==> config.mk <==
export PLATFORM = asap7
export DESIGN_NAME = safecrack_btn_arbiter
export DESIGN_NICKNAME = d
export VERILOG_FILES = /design/src/rtl/safecrack_btn_arbiter.sv
export SDC_FILE = /design/constraint.sdc
export NUM_CORES = 1
export LEC_CHECK = 0
export BUFFER_PORTS_ARGS = -buffer_cell BUFx2_ASAP7_75t_R
export CORE_MARGIN = 2.5
export CORE_UTILIZATION = 55
export CORNER = BC
export DETAILED_ROUTE_END_ITERATION = 10
export PLACE_DENSITY_LB_ADDON = 0.12
export SETUP_SLACK_MARGIN = 20.0
export SYNTH_ARGS = -nofsm -noshare
export SYNTH_HDL_FRONTEND = slang
export SYNTH_SLANG_ARGS = --single-unit
==> constraint.sdc <==
# times in ps, capacitances in fF
create_clock -name clk -period 230 [get_ports clk]
set_input_delay 46 -clock clk [delete_from_list [all_inputs] [get_ports clk]]
set_output_delay 46 -clock clk [all_outputs]
set_load 0.5 [all_outputs]
==> src/rtl/safecrack_btn_arbiter.sv <==
// safecrack_btn_arbiter: synchroniser, debouncer and single-press arbiter for
// the three active-low safecrack buttons. Each debounced press is offered to
// the lock FSM over a valid/ready handshake. Simultaneous presses are reported
// as a conflict pulse and are not offered.
// Optional build macro: SAFECRACK_ARB_TIMEOUT_EN. When it is defined, an offer
// that is not accepted within TIMEOUT_CYCLES is dropped and the timeout output
// pulses.
module safecrack_btn_arbiter #(
   parameter int DEBOUNCE_CYCLES = 1_000_000,
   parameter int TIMEOUT_CYCLES  = 250_000_000
) (
   input  logic       clk,
   input  logic       rst,
   input  logic [2:0] btn,
   output logic       press_valid,
   output logic [2:0] press_onehot,
   input  logic       press_ready,
   output logic       conflict,
   output logic       timeout
);

   localparam int            DW      = $clog2(DEBOUNCE_CYCLES);
   localparam logic [DW-1:0] DB_LAST = DW'(DEBOUNCE_CYCLES - 1);
   localparam logic [DW-1:0] DB_ONE  = DW'(1);

   // Reject configurations the debouncer and timeout counter cannot handle.
   if (DEBOUNCE_CYCLES < 2 || TIMEOUT_CYCLES < 1) begin : g_param_err
      $error("safecrack_btn_arbiter: need DEBOUNCE_CYCLES >= 2 and TIMEOUT_CYCLES >= 1");
   end

   typedef enum logic [2:0] {
      ST_IDLE         = 3'b001,
      ST_OFFER        = 3'b010,
      ST_WAIT_RELEASE = 3'b100
   } state_t;

   // True when two or more of the three bits are set.
   function automatic logic multi_hot(input logic [2:0] v);
      return (v[0] & v[1]) | (v[0] & v[2]) | (v[1] & v[2]);
   endfunction

   logic [2:0]    sync1_r;
   logic [2:0]    sync2_r;
   logic [2:0]    pressed_s;
   logic [2:0]    stable_r;
   logic [2:0]    stable_prev_r;
   logic [2:0]    edge_r;
   logic [DW-1:0] db_cnt_r [3];

   state_t        state_r;
   state_t        state_s;
   logic          press_valid_r;
   logic          press_valid_s;
   logic [2:0]    press_onehot_r;
   logic [2:0]    press_onehot_s;
   logic          conflict_r;
   logic          conflict_s;

   // Two-flop synchroniser; released (1) on reset so no phantom press appears.
   always_ff @(posedge clk) begin
      if (rst) begin
         sync1_r <= 3'b111;
         sync2_r <= 3'b111;
      end else begin
         sync1_r <= btn;
         sync2_r <= sync1_r;
      end
   end

   assign pressed_s = ~sync2_r;

   // Per-button debounce: a level must differ for DEBOUNCE_CYCLES cycles to be taken.
   always_ff @(posedge clk) begin
      if (rst) begin
         stable_r <= 3'b000;
         for (int i = 0; i < 3; i++) begin
            db_cnt_r[i] <= '0;
         end
      end else begin
         for (int i = 0; i < 3; i++) begin
            if (pressed_s[i] == stable_r[i]) begin
               db_cnt_r[i] <= '0;
            end else if (db_cnt_r[i] == DB_LAST) begin
               stable_r[i] <= pressed_s[i];
               db_cnt_r[i] <= '0;
            end else begin
               db_cnt_r[i] <= db_cnt_r[i] + DB_ONE;
            end
         end
      end
   end

   // Registered rising-edge detect on the debounced, active-high levels.
   always_ff @(posedge clk) begin
      if (rst) begin
         stable_prev_r <= 3'b000;
         edge_r        <= 3'b000;
      end else begin
         stable_prev_r <= stable_r;
         edge_r        <= stable_r & ~stable_prev_r;
      end
   end

`ifdef SAFECRACK_ARB_TIMEOUT_EN
   localparam int            TW       = (TIMEOUT_CYCLES > 1) ? $clog2(TIMEOUT_CYCLES) : 1;
   localparam logic [TW-1:0] TMO_LAST = TW'(TIMEOUT_CYCLES - 1);
   localparam logic [TW-1:0] TMO_ONE  = TW'(1);

   logic [TW-1:0] tmo_cnt_r;
   logic [TW-1:0] tmo_cnt_s;
   logic          timeout_r;
   logic          timeout_s;

   // Arbiter next state and next outputs; a handshake beats an expiring timeout.
   always_comb begin
      state_s        = state_r;
      press_valid_s  = press_valid_r;
      press_onehot_s = press_onehot_r;
      conflict_s     = 1'b0;
      timeout_s      = 1'b0;
      tmo_cnt_s      = tmo_cnt_r;
      case (state_r)
         ST_IDLE: begin
            if (multi_hot(edge_r)) begin
               conflict_s = 1'b1;
               state_s    = ST_WAIT_RELEASE;
            end else if (edge_r != 3'b000) begin
               press_valid_s  = 1'b1;
               press_onehot_s = edge_r;
               tmo_cnt_s      = '0;
               state_s        = ST_OFFER;
            end else begin
               state_s = ST_IDLE;
            end
         end
         ST_OFFER: begin
            if (press_valid_r && press_ready) begin
               press_valid_s  = 1'b0;
               press_onehot_s = 3'b000;
               state_s        = ST_WAIT_RELEASE;
            end else if (tmo_cnt_r == TMO_LAST) begin
               press_valid_s  = 1'b0;
               press_onehot_s = 3'b000;
               timeout_s      = 1'b1;
               state_s        = ST_WAIT_RELEASE;
            end else begin
               tmo_cnt_s = tmo_cnt_r + TMO_ONE;
            end
         end
         ST_WAIT_RELEASE: begin
            if (stable_r == 3'b000) begin
               state_s = ST_IDLE;
            end else begin
               state_s = ST_WAIT_RELEASE;
            end
         end
         default: begin
            state_s        = ST_IDLE;
            press_valid_s  = 1'b0;
            press_onehot_s = 3'b000;
         end
      endcase
   end

   // Offer timeout counter and the registered timeout pulse.
   always_ff @(posedge clk) begin
      if (rst) begin
         tmo_cnt_r <= '0;
         timeout_r <= 1'b0;
      end else begin
         tmo_cnt_r <= tmo_cnt_s;
         timeout_r <= timeout_s;
      end
   end

   assign timeout = timeout_r;
`else
   // Arbiter next state and next outputs; an offer is held until accepted.
   always_comb begin
      state_s        = state_r;
      press_valid_s  = press_valid_r;
      press_onehot_s = press_onehot_r;
      conflict_s     = 1'b0;
      case (state_r)
         ST_IDLE: begin
            if (multi_hot(edge_r)) begin
               conflict_s = 1'b1;
               state_s    = ST_WAIT_RELEASE;
            end else if (edge_r != 3'b000) begin
               press_valid_s  = 1'b1;
               press_onehot_s = edge_r;
               state_s        = ST_OFFER;
            end else begin
               state_s = ST_IDLE;
            end
         end
         ST_OFFER: begin
            if (press_valid_r && press_ready) begin
               press_valid_s  = 1'b0;
               press_onehot_s = 3'b000;
               state_s        = ST_WAIT_RELEASE;
            end else begin
               state_s = ST_OFFER;
            end
         end
         ST_WAIT_RELEASE: begin
            if (stable_r == 3'b000) begin
               state_s = ST_IDLE;
            end else begin
               state_s = ST_WAIT_RELEASE;
            end
         end
         default: begin
            state_s        = ST_IDLE;
            press_valid_s  = 1'b0;
            press_onehot_s = 3'b000;
         end
      endcase
   end

   assign timeout = 1'b0;
`endif

   // Arbiter state and registered handshake/conflict outputs.
   always_ff @(posedge clk) begin
      if (rst) begin
         state_r        <= ST_IDLE;
         press_valid_r  <= 1'b0;
         press_onehot_r <= 3'b000;
         conflict_r     <= 1'b0;
      end else begin
         state_r        <= state_s;
         press_valid_r  <= press_valid_s;
         press_onehot_r <= press_onehot_s;
         conflict_r     <= conflict_s;
      end
   end

   assign press_valid  = press_valid_r;
   assign press_onehot = press_onehot_r;
   assign conflict     = conflict_r;

endmodule

== Word level (Yosys, flattened, before mapping) ==
Memories as Yosys holds them, arrays and structs flattened.
Cells that the tools add are included.

* Logic and storage cells: 115
* Memory bits (writable): 60
* Bits in latches: 0
* Memories kept: 1
* Bits in registers: 23
* ROM bits: 0

{| class="wikitable"
|+ Memories
! memory !! words !! bits a word !! read ports !! clocked after memory_dff !! wr ports !! line !! source
|-
| db_cnt_r || 3 || 20 || 3 || 0 || 3 || 48 || <nowiki>logic [DW-1:0] db_cnt_r [3];</nowiki>
|}

* Shift operators: 0
* Multipliers: 0
* Equality and inequality tests: 12
* Reduce and logical (&&, ||, !) cells: 8
* Mux-type cells: 58
* Magnitude comparators: 0
* Add/sub/neg operators: 3
* Bitwise operators: 22
* Divide/modulo/power cells: 0

{| class="wikitable"
|+ Operators with widths
! kind !! count
|-
| two-way mux 20 bit || 9
|-
| adder 20 x 1 -> 20 bit, second input constant || 3
|-
| == test 20 bit, second input constant || 3
|-
| two-way mux 1 bit || 39
|-
| two-way mux 3 bit || 6
|-
| case mux 3 bit (3 select lines) || 2
|-
| OR 1 bit || 11
|-
| != test 2 bit, second input constant || 3
|-
| inverter 3 bit || 2
|-
| AND reduction 2 bit || 3
|-
| inverter 1 bit || 5
|-
| AND reduction 4 bit || 1
|-
| bitwise AND 1 bit || 3
|-
| bitwise AND 3 bit || 1
|-
| == test 1 bit || 3
|-
| == test 3 x 1 -> 1 bit, second input constant || 1
|-
| == test 3 x 2 -> 1 bit, second input constant || 1
|-
| == test 3 bit, second input constant || 1
|-
| zero test 3 bit || 1
|-
| case mux 1 bit (3 select lines) || 1
|-
| nonzero test 3 bit || 1
|-
| two-way mux 2 bit || 1
|-
| OR reduction 2 bit || 1
|-
| logical AND 1 bit || 1
|}

== Logic depth before layout (Yosys ltp) ==
Gate-level depths: netlist of run 1.

* Depth after elaboration: 8
* Mapped depth: 7
* Mapped depth without buffers: 5

== Worst setup path before layout of run 1 ==
OpenSTA, ideal clock, no wires.

* Kind: register -> register
* From: memory db_cnt_r[0][0] (netlist name)
* To: memory db_cnt_r[0][18] (netlist name)
* Required time: 215.0 ps
* Cell stages (with the launch flop): 6
* Path buffers: 0
* Arrival: 207.6 ps
* Period minus slack after synthesis: 222.6 ps
* Path slack: 7.4 ps
* Cell sequence: DFFHQNx1 -> OR5x1 -> OR4x2 -> OR4x1 -> XOR2x2 -> AND2x2

{| class="wikitable"
|+ RTL lines
! what !! line
|-
| from (decl) || 48
|}

==> results_dict.tcl, run 1 <==
set metrics [dict create \
    placed_cell_area_um2 54.2 \
    initial_core_util_pct 58.1 \
    crit_chain "OR4x1, OR4x1, OR5x1, AND3x4, BUFx6f, AND2x2" \
    drt_pass1_iterations 3 \
    arrival_ps 252 \
    yosys_register_bits 83 \
    rsz0062_at_grt "no" \
    startpoint "db_cnt_r[0][0]" \
    cpMaxStageDelayCell "DFFHQNx2" \
    syn-instance-count 358 \
    cts_buffers 9 \
    fin_hold_ws_ps 9.53 \
    routedWlPerCell_um 1.55 \
    cp_top_family "simple AND/OR/NAND/NOR gates" \
    nets 399 \
    clock_skew_ps 5.11 \
    drive_gt1_share_pct 32.9 \
    clockBufferDepth 2 \
    critPathMaxStageDelay_ps 48 \
    p_leak_nw 37.6 \
    cpMostUsedCell "OR4x1" \
    grt_pass1_wl_um 1200 \
    clock_latency_ps 49 \
    ios 12 \
    syn_to_final_growth_pct 12.0 \
    hp-class "input port to flip-flop" \
    relSlewSlack_pct 81.7 \
    final_common_cell "DFFHQNx1" \
    synth_seq_area_share_pct 47.4 \
    die_y_um 14.6 \
    worstReg2RegStart "db_cnt_r[0][0]" \
    vias 3046 \
    drv_cap 0 \
    route.detailed.drc 0 \
    drt_wl_total_um 722 \
    fin_crit_ps 203 \
    postSynthAreaPerCell_um2 0.143 \
    postCtsHoldBufs 0 \
    ant_nets 0 \
    layout_common_cells "DFFHQNx1 (81), NAND2x1 (43), AND3x1 (41)" \
    cts_tree "done" \
    grt_max_degree 16 \
    hold_violations 0 \
    r2r_slack_ps 27 \
    grt_overflow 0 \
    dieArea_um2 214 \
    finalInstanceArea_um2 57.2 \
    syn_nets 364 \
    worstPathMaxFanout 10 \
    cp-start-kind "flip-flop" \
    fin_crit_sh_pct 88.5 \
    status "completed" \
    dieWidth_um 14.6 \
    fmax_mhz 4920 \
    cts_sinks 83 \
    synth_area_leader_cell "DFFHQNx1" \
    gp_congestion 0.511 \
    viasPerCell 6.54 \
    slew_violations 0 \
    worstSetupPathType "flip-flop to flip-flop" \
    grt.total_usage_pct 4.11 \
    hold_start "btn[1]" \
    synth_area_um2 51.0 \
    worst_pin_slew_ps 58.7 \
    path_clk_slew_ps 29 \
    powerDensity_nw_per_um2 16400 \
    initialDrtViolationCount 52 \
    hpwl_um 516 \
    yosysWarnings 1 \
    required_ps 278 \
    cts_root_buf "BUFx2" \
    diodes 0 \
    nFillCells 444 \
    core_um2 87.7 \
    io_buffers 10 \
    path_buf_inv 1 \
    synth_top_area_share_pct 47.4 \
    grt_pass1_vias 2898 \
    peakVddDrop_mv 5.17 \
    ctsHtreeMaxLevel 3 \
    ys_types 29 \
    end_kind "flip-flop" \
    yosys-top-cells-area "DFFHQNx1 (47%), NAND2x1 (7.4%), AND3x1 (7.0%)" \
    rows 34 \
    finalSetupTns_ps 0 \
    finalSetupViolCount 0 \
]
## power breakdown
group | internal [W] | total (W) | switching, W
Combinational | 0.00000920 | 0.0000192 | 0.00000997
Clock | 0.000190 | 0.000375 | 0.000186
Sequential | 0.000542 | 0.000544 | 0.00000136
## kinds of logic after synthesis
| group | after synthesis | share of synthesized area (%) |
|---|---|---|
| xor gates and xnor gates | 19 | 5.97 |
| adders and majority gates | 1 | 0.257 |
| AOI/OAI and AO/OA | 32 | 7.37 |
| and+or+nand+nor | 192 | 35.0 |
| buffers and inverters | 30 | 3.92 |
| other | 1 | 0.0857 |
| DFF | 83 | 47.4 |
## metal layers
metal,routed length [µm],vias up,track usage (%)
M1,-,1300,-
M2,309,1639,8.98
M3,356,93,8.10
M4,44,14,1.92
M5,11,0,0.977
M6,0,0,0
M7,0,-,0
## state kept, by name (all words and copies together) (netlist names)
name and count:
sync2_r 3, stable_r 3, sync1_r 3, stable_prev_r 3, press_onehot 3, edge_r 3
db_cnt_r 60, conflict 1, press_valid 1, state_r 3
## timing repair
action                     CTS  global route
pin swaps                    1             3
setup buffers                2             7
gates resized for setup      1             2
setup endpoints to repair   11            34
## final cells by class
cell class,count,area [µm²],area share [%]
clock buffers,15,1.78,3.11
clock inverters,1,0.102,0.179
inverters,21,0.991,1.73
multi-input cells,244,25.0,43.8
flip-flops and latches,83,24.2,42.4
well taps,68,1.98,3.47
tie cells,1,0.0437,0.0765
repair buffers,33,2.97,5.20
## metrics by stage
step                      power [W]  util (%)  cells  worst slack [ps]
after floorplan            0.000580         -    358              8.31
after global placement     0.000583      61.7    441              16.1
after detailed placement   0.000583      61.7    441              12.6
after CTS                  0.000942      64.2    459              21.8
after global routing       0.000958      65.1    466              21.0
final                      0.000938      65.1    466              26.6
## worst paths after layout
| path | endpoint | cells after the start |
|---|---|---|
| setup reg to reg | db_cnt_r[0][1] | 6 |
| setup / recovery | db_cnt_r[0][1] | 6 |
| hold reg to reg | sync2_r[2] | 1 |
| hold / removal | sync1_r[1] | 2 |
## synthesized netlist by cell type (all sizes together)
cell,n
NAND3,1
OR2,19
TIELO,1
OAI21,16
XNOR2,8
AND2,19
INV,21
NOR2,7
OR3,26
XOR2,11
AND3,48
OA21,4
OA211,7
NAND2,43
OR4,19
AND4,2
BUF,9
AO21,1
MAJ,1
OAI22,4
DFFHQN,83
OR5,8
(Power assumes the default switching activity.)
==> inputs of run 2 (changes only) <==
MAX_ROUTING_LAYER = M5   (was not set)
==> results_dict.tcl, run 2 (synthesized netlist as in run 1, its figures left out) <==
set metrics [dict create \
    status "completed" \
    relSlewSlack_pct 81.7 \
    drt_wl_total_um 704 \
    final_common_cell "DFFHQNx1" \
    routedWlPerCell_um 1.52 \
    fin_crit_ps 206 \
    peakVddDrop_mv 7.94 \
    wirelength_m2_um 306 \
    grt_pass1_wl_um 1190 \
    viasPerCell 6.36 \
    core_um2 87.7 \
    initialDrtViolationCount 75 \
    startpoint "db_cnt_r[0][2]" \
    finalSetupTns_ps 0 \
    worstReg2RegStart "db_cnt_r[0][2]" \
    cts_root_buf "BUFx2" \
    fin_crit_sh_pct 89.6 \
    rows 34 \
    clock_skew_ps 4.73 \
    multi_input_area_um2 25.0 \
    powerDensity_nw_per_um2 17800 \
    hp-class "input port to flip-flop" \
    regMostFlops "db_cnt_r" \
    finalSetupViolCount 0 \
    io_buffers 10 \
    cts_buffers 9 \
    rsz0062_at_grt "yes" \
    arrival_ps 247 \
    drv_cap 0 \
    p_total_w 0.00102 \
    fmax_mhz 4850 \
    hold_start "btn[1]" \
    nets 398 \
    dieArea_um2 214 \
    grt_pass1_vias 2862 \
    ant_nets 0 \
    grt.total_usage_pct 5.29 \
    ff_latch_area_um2 24.2 \
    wl_m4_um 37 \
    grt_overflow 0 \
    layout_common_cells "DFFHQNx1 (81), NAND2x1 (43), AND3x1 (41)" \
    drive_gt1_share_pct 32.6 \
    syn_to_final_growth_pct 12.7 \
    ff2ff_path_depth 5 \
    die_y_um 14.6 \
    postCtsHoldBufs 0 \
    clock_latency_ps 49 \
    cts_sinks 83 \
    dieWidth_um 14.6 \
    cp-start-kind "flip-flop" \
    gp_congestion 0.554 \
    worstHoldPathCells 2 \
    worstSetupPathType "flip-flop to flip-flop" \
    fin_hold_ws_ps 8.25 \
    largest_reg_flops 60 \
    path_clk_slew_ps 31 \
    vias 2950 \
    grt_max_degree 16 \
    initial_core_util_pct 58.1 \
    cts_tree "done" \
    worst_pin_slew_ps 58.7 \
    end_kind "flip-flop" \
    route.detailed.drc 0 \
    hpwl_um 518 \
    worstPathMaxFanout 4 \
    ios 12 \
    p_leak_nw 37.9 \
    drt_pass1_iterations 3 \
    slew_violations 0 \
    ctsHtreeMaxLevel 3 \
    wl_m3_um 345 \
    clockBufferDepth 2 \
    required_ps 271 \
    diodes 0 \
    nFillCells 449 \
    hold_violations 0 \
]
-- run 2: cell types whose count changed in the layout (fill, tap and decap cells not counted), sizes merged --
cell  previous run  this run
BUF             48        45
INV             22        23
-- run 2: layer usage --
| metal | up-vias | GRT usage [%] | share of wire [%] |
|---|---|---|---|
| M7 | - | - | 0 |
| M6 | 0 | - | 0 |
| M5 | 0 | 1.09 | 2.0 |
| M4 | 16 | 1.83 | 5.3 |
| M3 | 69 | 8.13 | 49 |
| M2 | 1568 | 8.71 | 43 |
| M1 | 1297 | - | - |
-- run 2: report_power, final --
part	leakage, nW	switching, W	internal (W)
clock network	2.14	0.000199	0.000262
registers	13.6	0.00000138	0.000542
logic	22.2	0.00000988	0.00000919
total	37.9	0.000210	0.000814
-- run 2: final timing paths --
check / to / slack, ps
worst max-delay path: db_cnt_r[0][18] / 24
worst min-delay path: sync1_r[1] / 8
worst max register to register: db_cnt_r[0][18] / 24
worst min register to register: sync2_r[0] / 30
-- run 2: what timing repair did --
action | in CTS | in global routing
pin swaps | 1 | 5
endpoints found under the setup margin | 11 | 27
hold endpoints to repair | 0 | 0
setup buffers | 2 | 6
resized for setup | 1 | 2
-- run 2: critical path: stages, from the launching register on --
cell and delay, ps:
DFFHQNx1 49, OR5x1 38, OR4x2 33, OR4x1 36, XOR2x2 29, AND2x2 14
-- run 2: cell type report --
class | count | area share, %
well taps | 68 | 3.45
tie cells | 1 | 0.0760
multi-input cells | 244 | 43.5
clock inverters | 2 | 0.330
inverters | 21 | 1.72
clock buffers | 13 | 3.83
flip-flops and latches | 83 | 42.1
repair buffers | 32 | 4.92
-- run 2: through the flow --
stage	util [%]	instances	cell area, µm²	setup WS, ps
2_1_floorplan	-	358	51.1	8.31
3_3_place_gp	61.7	441	54.2	15.7
3_5_place_dp	61.7	441	54.2	13.9
4_1_cts	64.8	458	56.9	21.1
5_1_grt	65.6	464	57.5	19.6
6_report	65.6	464	57.5	24.0
==> inputs of run 3 (changes only) <==
ABC_AREA = 1   (was not set)
==> results_dict.tcl, run 3 <==
set metrics [dict create \
    dieWidth_um 16.1 \
    worstHoldPathCells 2 \
    grt_max_degree 21 \
    wirelength_m2_um 390 \
    utilization_pct 60.5 \
    initialDrtViolationCount 56 \
    peakVddDrop_mv 8.15 \
    dieArea_um2 259 \
    finalSetupTns_ps 0 \
    yosysMostFrequentCell "NOR2x1" \
    path_buf_inv 2 \
    clock_latency_ps 48 \
    grt_pass1_vias 3795 \
    core_um2 119 \
    required_ps 266 \
    postSynthAreaPerCell_um2 0.130 \
    yosys-top-cells-area "DFFHQNx1 (36%), NOR2x1 (14%), NAND2x1 (9.2%)" \
    rsz0062_at_grt "no" \
    worst_pin_slew_ps 74.2 \
    ant_nets 0 \
    synth_top_area_share_pct 35.8 \
    synth_seq_area_share_pct 35.8 \
    final_common_cell "NOR2x1" \
    cts_root_buf "BUFx4" \
    finalSetupViolCount 0 \
    crit_chain "NAND2x1, NOR2x1, NAND2x1, INVx1, NAND2x1, OAI21x1, BUFx3, AOI21x1" \
    cts_tree "done" \
    drt_wl_total_um 905 \
    slew_violations 0 \
    status "completed" \
    syn_to_final_growth_pct 6.29 \
    layout_common_cells "NOR2x1 (111), DFFHQNx1 (83), NAND2x1 (71)" \
    synth_area_leader_cell "DFFHQNx1" \
    p_total_w 0.000979 \
    end_kind "flip-flop" \
    wl_m4_um 26 \
    yosys_register_bits 83 \
    cpMostUsedCell "NAND2x1" \
    clockBufferDepth 2 \
    syn-instance-count 522 \
    drive_gt1_share_pct 21.1 \
    hold_start "btn[2]" \
    synth_common_cells "NOR2x1 (111), DFFHQNx1 (83), NAND2x1 (71)" \
    routedWlPerCell_um 1.46 \
    route.detailed.drc 0 \
    p_leak_nw 41.6 \
    diodes 0 \
    largest_reg_flops 60 \
    initial_core_util_pct 56.9 \
    clock_skew_ps 3.19 \
    nFillCells 639 \
    relSlewSlack_pct 76.8 \
    fin_crit_sh_pct 83.9 \
    fmax_mhz 5180 \
    cp_top_family "simple AND/OR/NAND/NOR gates" \
    io_buffers 10 \
    grt_overflow 0 \
    arrival_ps 229 \
    hold_violations 0 \
    regMostFlops "db_cnt_r" \
    ys_types 30 \
    grt_pass1_wl_um 1590 \
    yosysWarnings 1 \
    critPathMaxStageDelay_ps 53 \
    async_flop_share_pct 0 \
    worstPathMaxFanout 20 \
    fin_crit_ps 193 \
    viasPerCell 6.04 \
    ctsHtreeMaxLevel 3 \
    ios 12 \
    syn_nets 528 \
    drv_cap 0 \
    worstSetupPathType "flip-flop to flip-flop" \
    cts_buffers 9 \
    rows 40 \
    postCtsSetupRepairBufs 0 \
    wl_m3_um 457 \
    vias 3747 \
    hold_end "sync1_r[2]" \
    fin_hold_ws_ps 9.67 \
    r2r_slack_ps 37 \
    cpMaxStageDelayCell "DFFHQNx1" \
    synth-main-ff-cell "DFFHQNx1" \
    worstReg2RegStart "db_cnt_r[0][7]" \
    crit_cells 8 \
    drt_pass1_iterations 4 \
    reg2reg_to "db_cnt_r[0][17]" \
    synth_area_um2 67.7 \
    hp-class "input port to flip-flop" \
    grt.total_usage_pct 5.82 \
    path_clk_slew_ps 19 \
    cts_resized 0 \
    postCtsHoldBufs 0 \
    nets 542 \
    hpwl_um 699 \
    powerDensity_nw_per_um2 13600 \
    gp_congestion 0.545 \
    ff2ff_path_depth 8 \
    die_y_um 16.1 \
    cts_sinks 83 \
    cp-start-kind "flip-flop" \
]
## run 3: changes by cell type after synthesis, moves of 25 or more
cell / delta
AND3x1: -30
NAND2x1: +28
INVx1: +31
OR3x1: -26
NOR2x1: +104
AOI21x1: +25
## run 3: routing by layer
metal  part of all wire, %  vias up  GRT usage [%]
M2                      43     2024           9.59
M4                     2.9       21           1.14
M3                      50       54           9.06
M5                     3.3        0           1.89
M6                       0        0              -
M1                       -     1648              -
M7                       0        -              -
## run 3: kinds of logic after synthesis
family	share of synthesized area, %
buffers and inverters	6.01
adders and majority gates	0.194
DFF	35.8
AOI/OAI and AO/OA	10.3
and+or+nand+nor	40.5
other	0.0646
xor gates and xnor gates	7.11
## run 3: worst max-delay path by stage
| stage | startpoint | to | slack [ps] |
|---|---|---|---|
| after floorplan | db_cnt_r[1][11] | db_cnt_r[1][12] | 47 |
| after global placement | db_cnt_r[1][0] | db_cnt_r[1][10] | 40 |
| after detailed placement | db_cnt_r[1][0] | db_cnt_r[1][10] | 39 |
| after CTS | db_cnt_r[0][14] | db_cnt_r[0][18] | 38 |
| after global routing | db_cnt_r[0][14] | db_cnt_r[0][17] | 29 |
| final | db_cnt_r[0][7] | db_cnt_r[0][17] | 37 |
## run 3: final cells by class
class / instances / area (µm²) / area share [%]
sequential: 83 / 24.2 / 33.6
clock inverter: 2 / 0.146 / 0.203
multi-input combinational: 368 / 39.4 / 54.7
inverter: 57 / 2.60 / 3.61
tap: 80 / 2.33 / 3.24
tie: 1 / 0.0437 / 0.0608
timing repair buffer: 16 / 1.31 / 1.82
clock buffer: 13 / 1.94 / 2.70
## run 3: per-stage QoR
step | area [µm²] | setup WS, ps | instances
after floorplan | 67.7 | 47.2 | 522
final | 71.9 | 36.9 | 620
after CTS | 71.9 | 38.4 | 620
after detailed placement | 69.9 | 38.9 | 605
after global routing | 71.9 | 28.5 | 620
after global placement | 69.9 | 39.9 | 605
## run 3: report_power, final
part           switching, W  internal (W)   total, W
Sequential       0.00000191      0.000543   0.000544
Clock              0.000191      0.000224   0.000416
Combinational     0.0000116    0.00000702  0.0000186
Total              0.000205      0.000774   0.000979
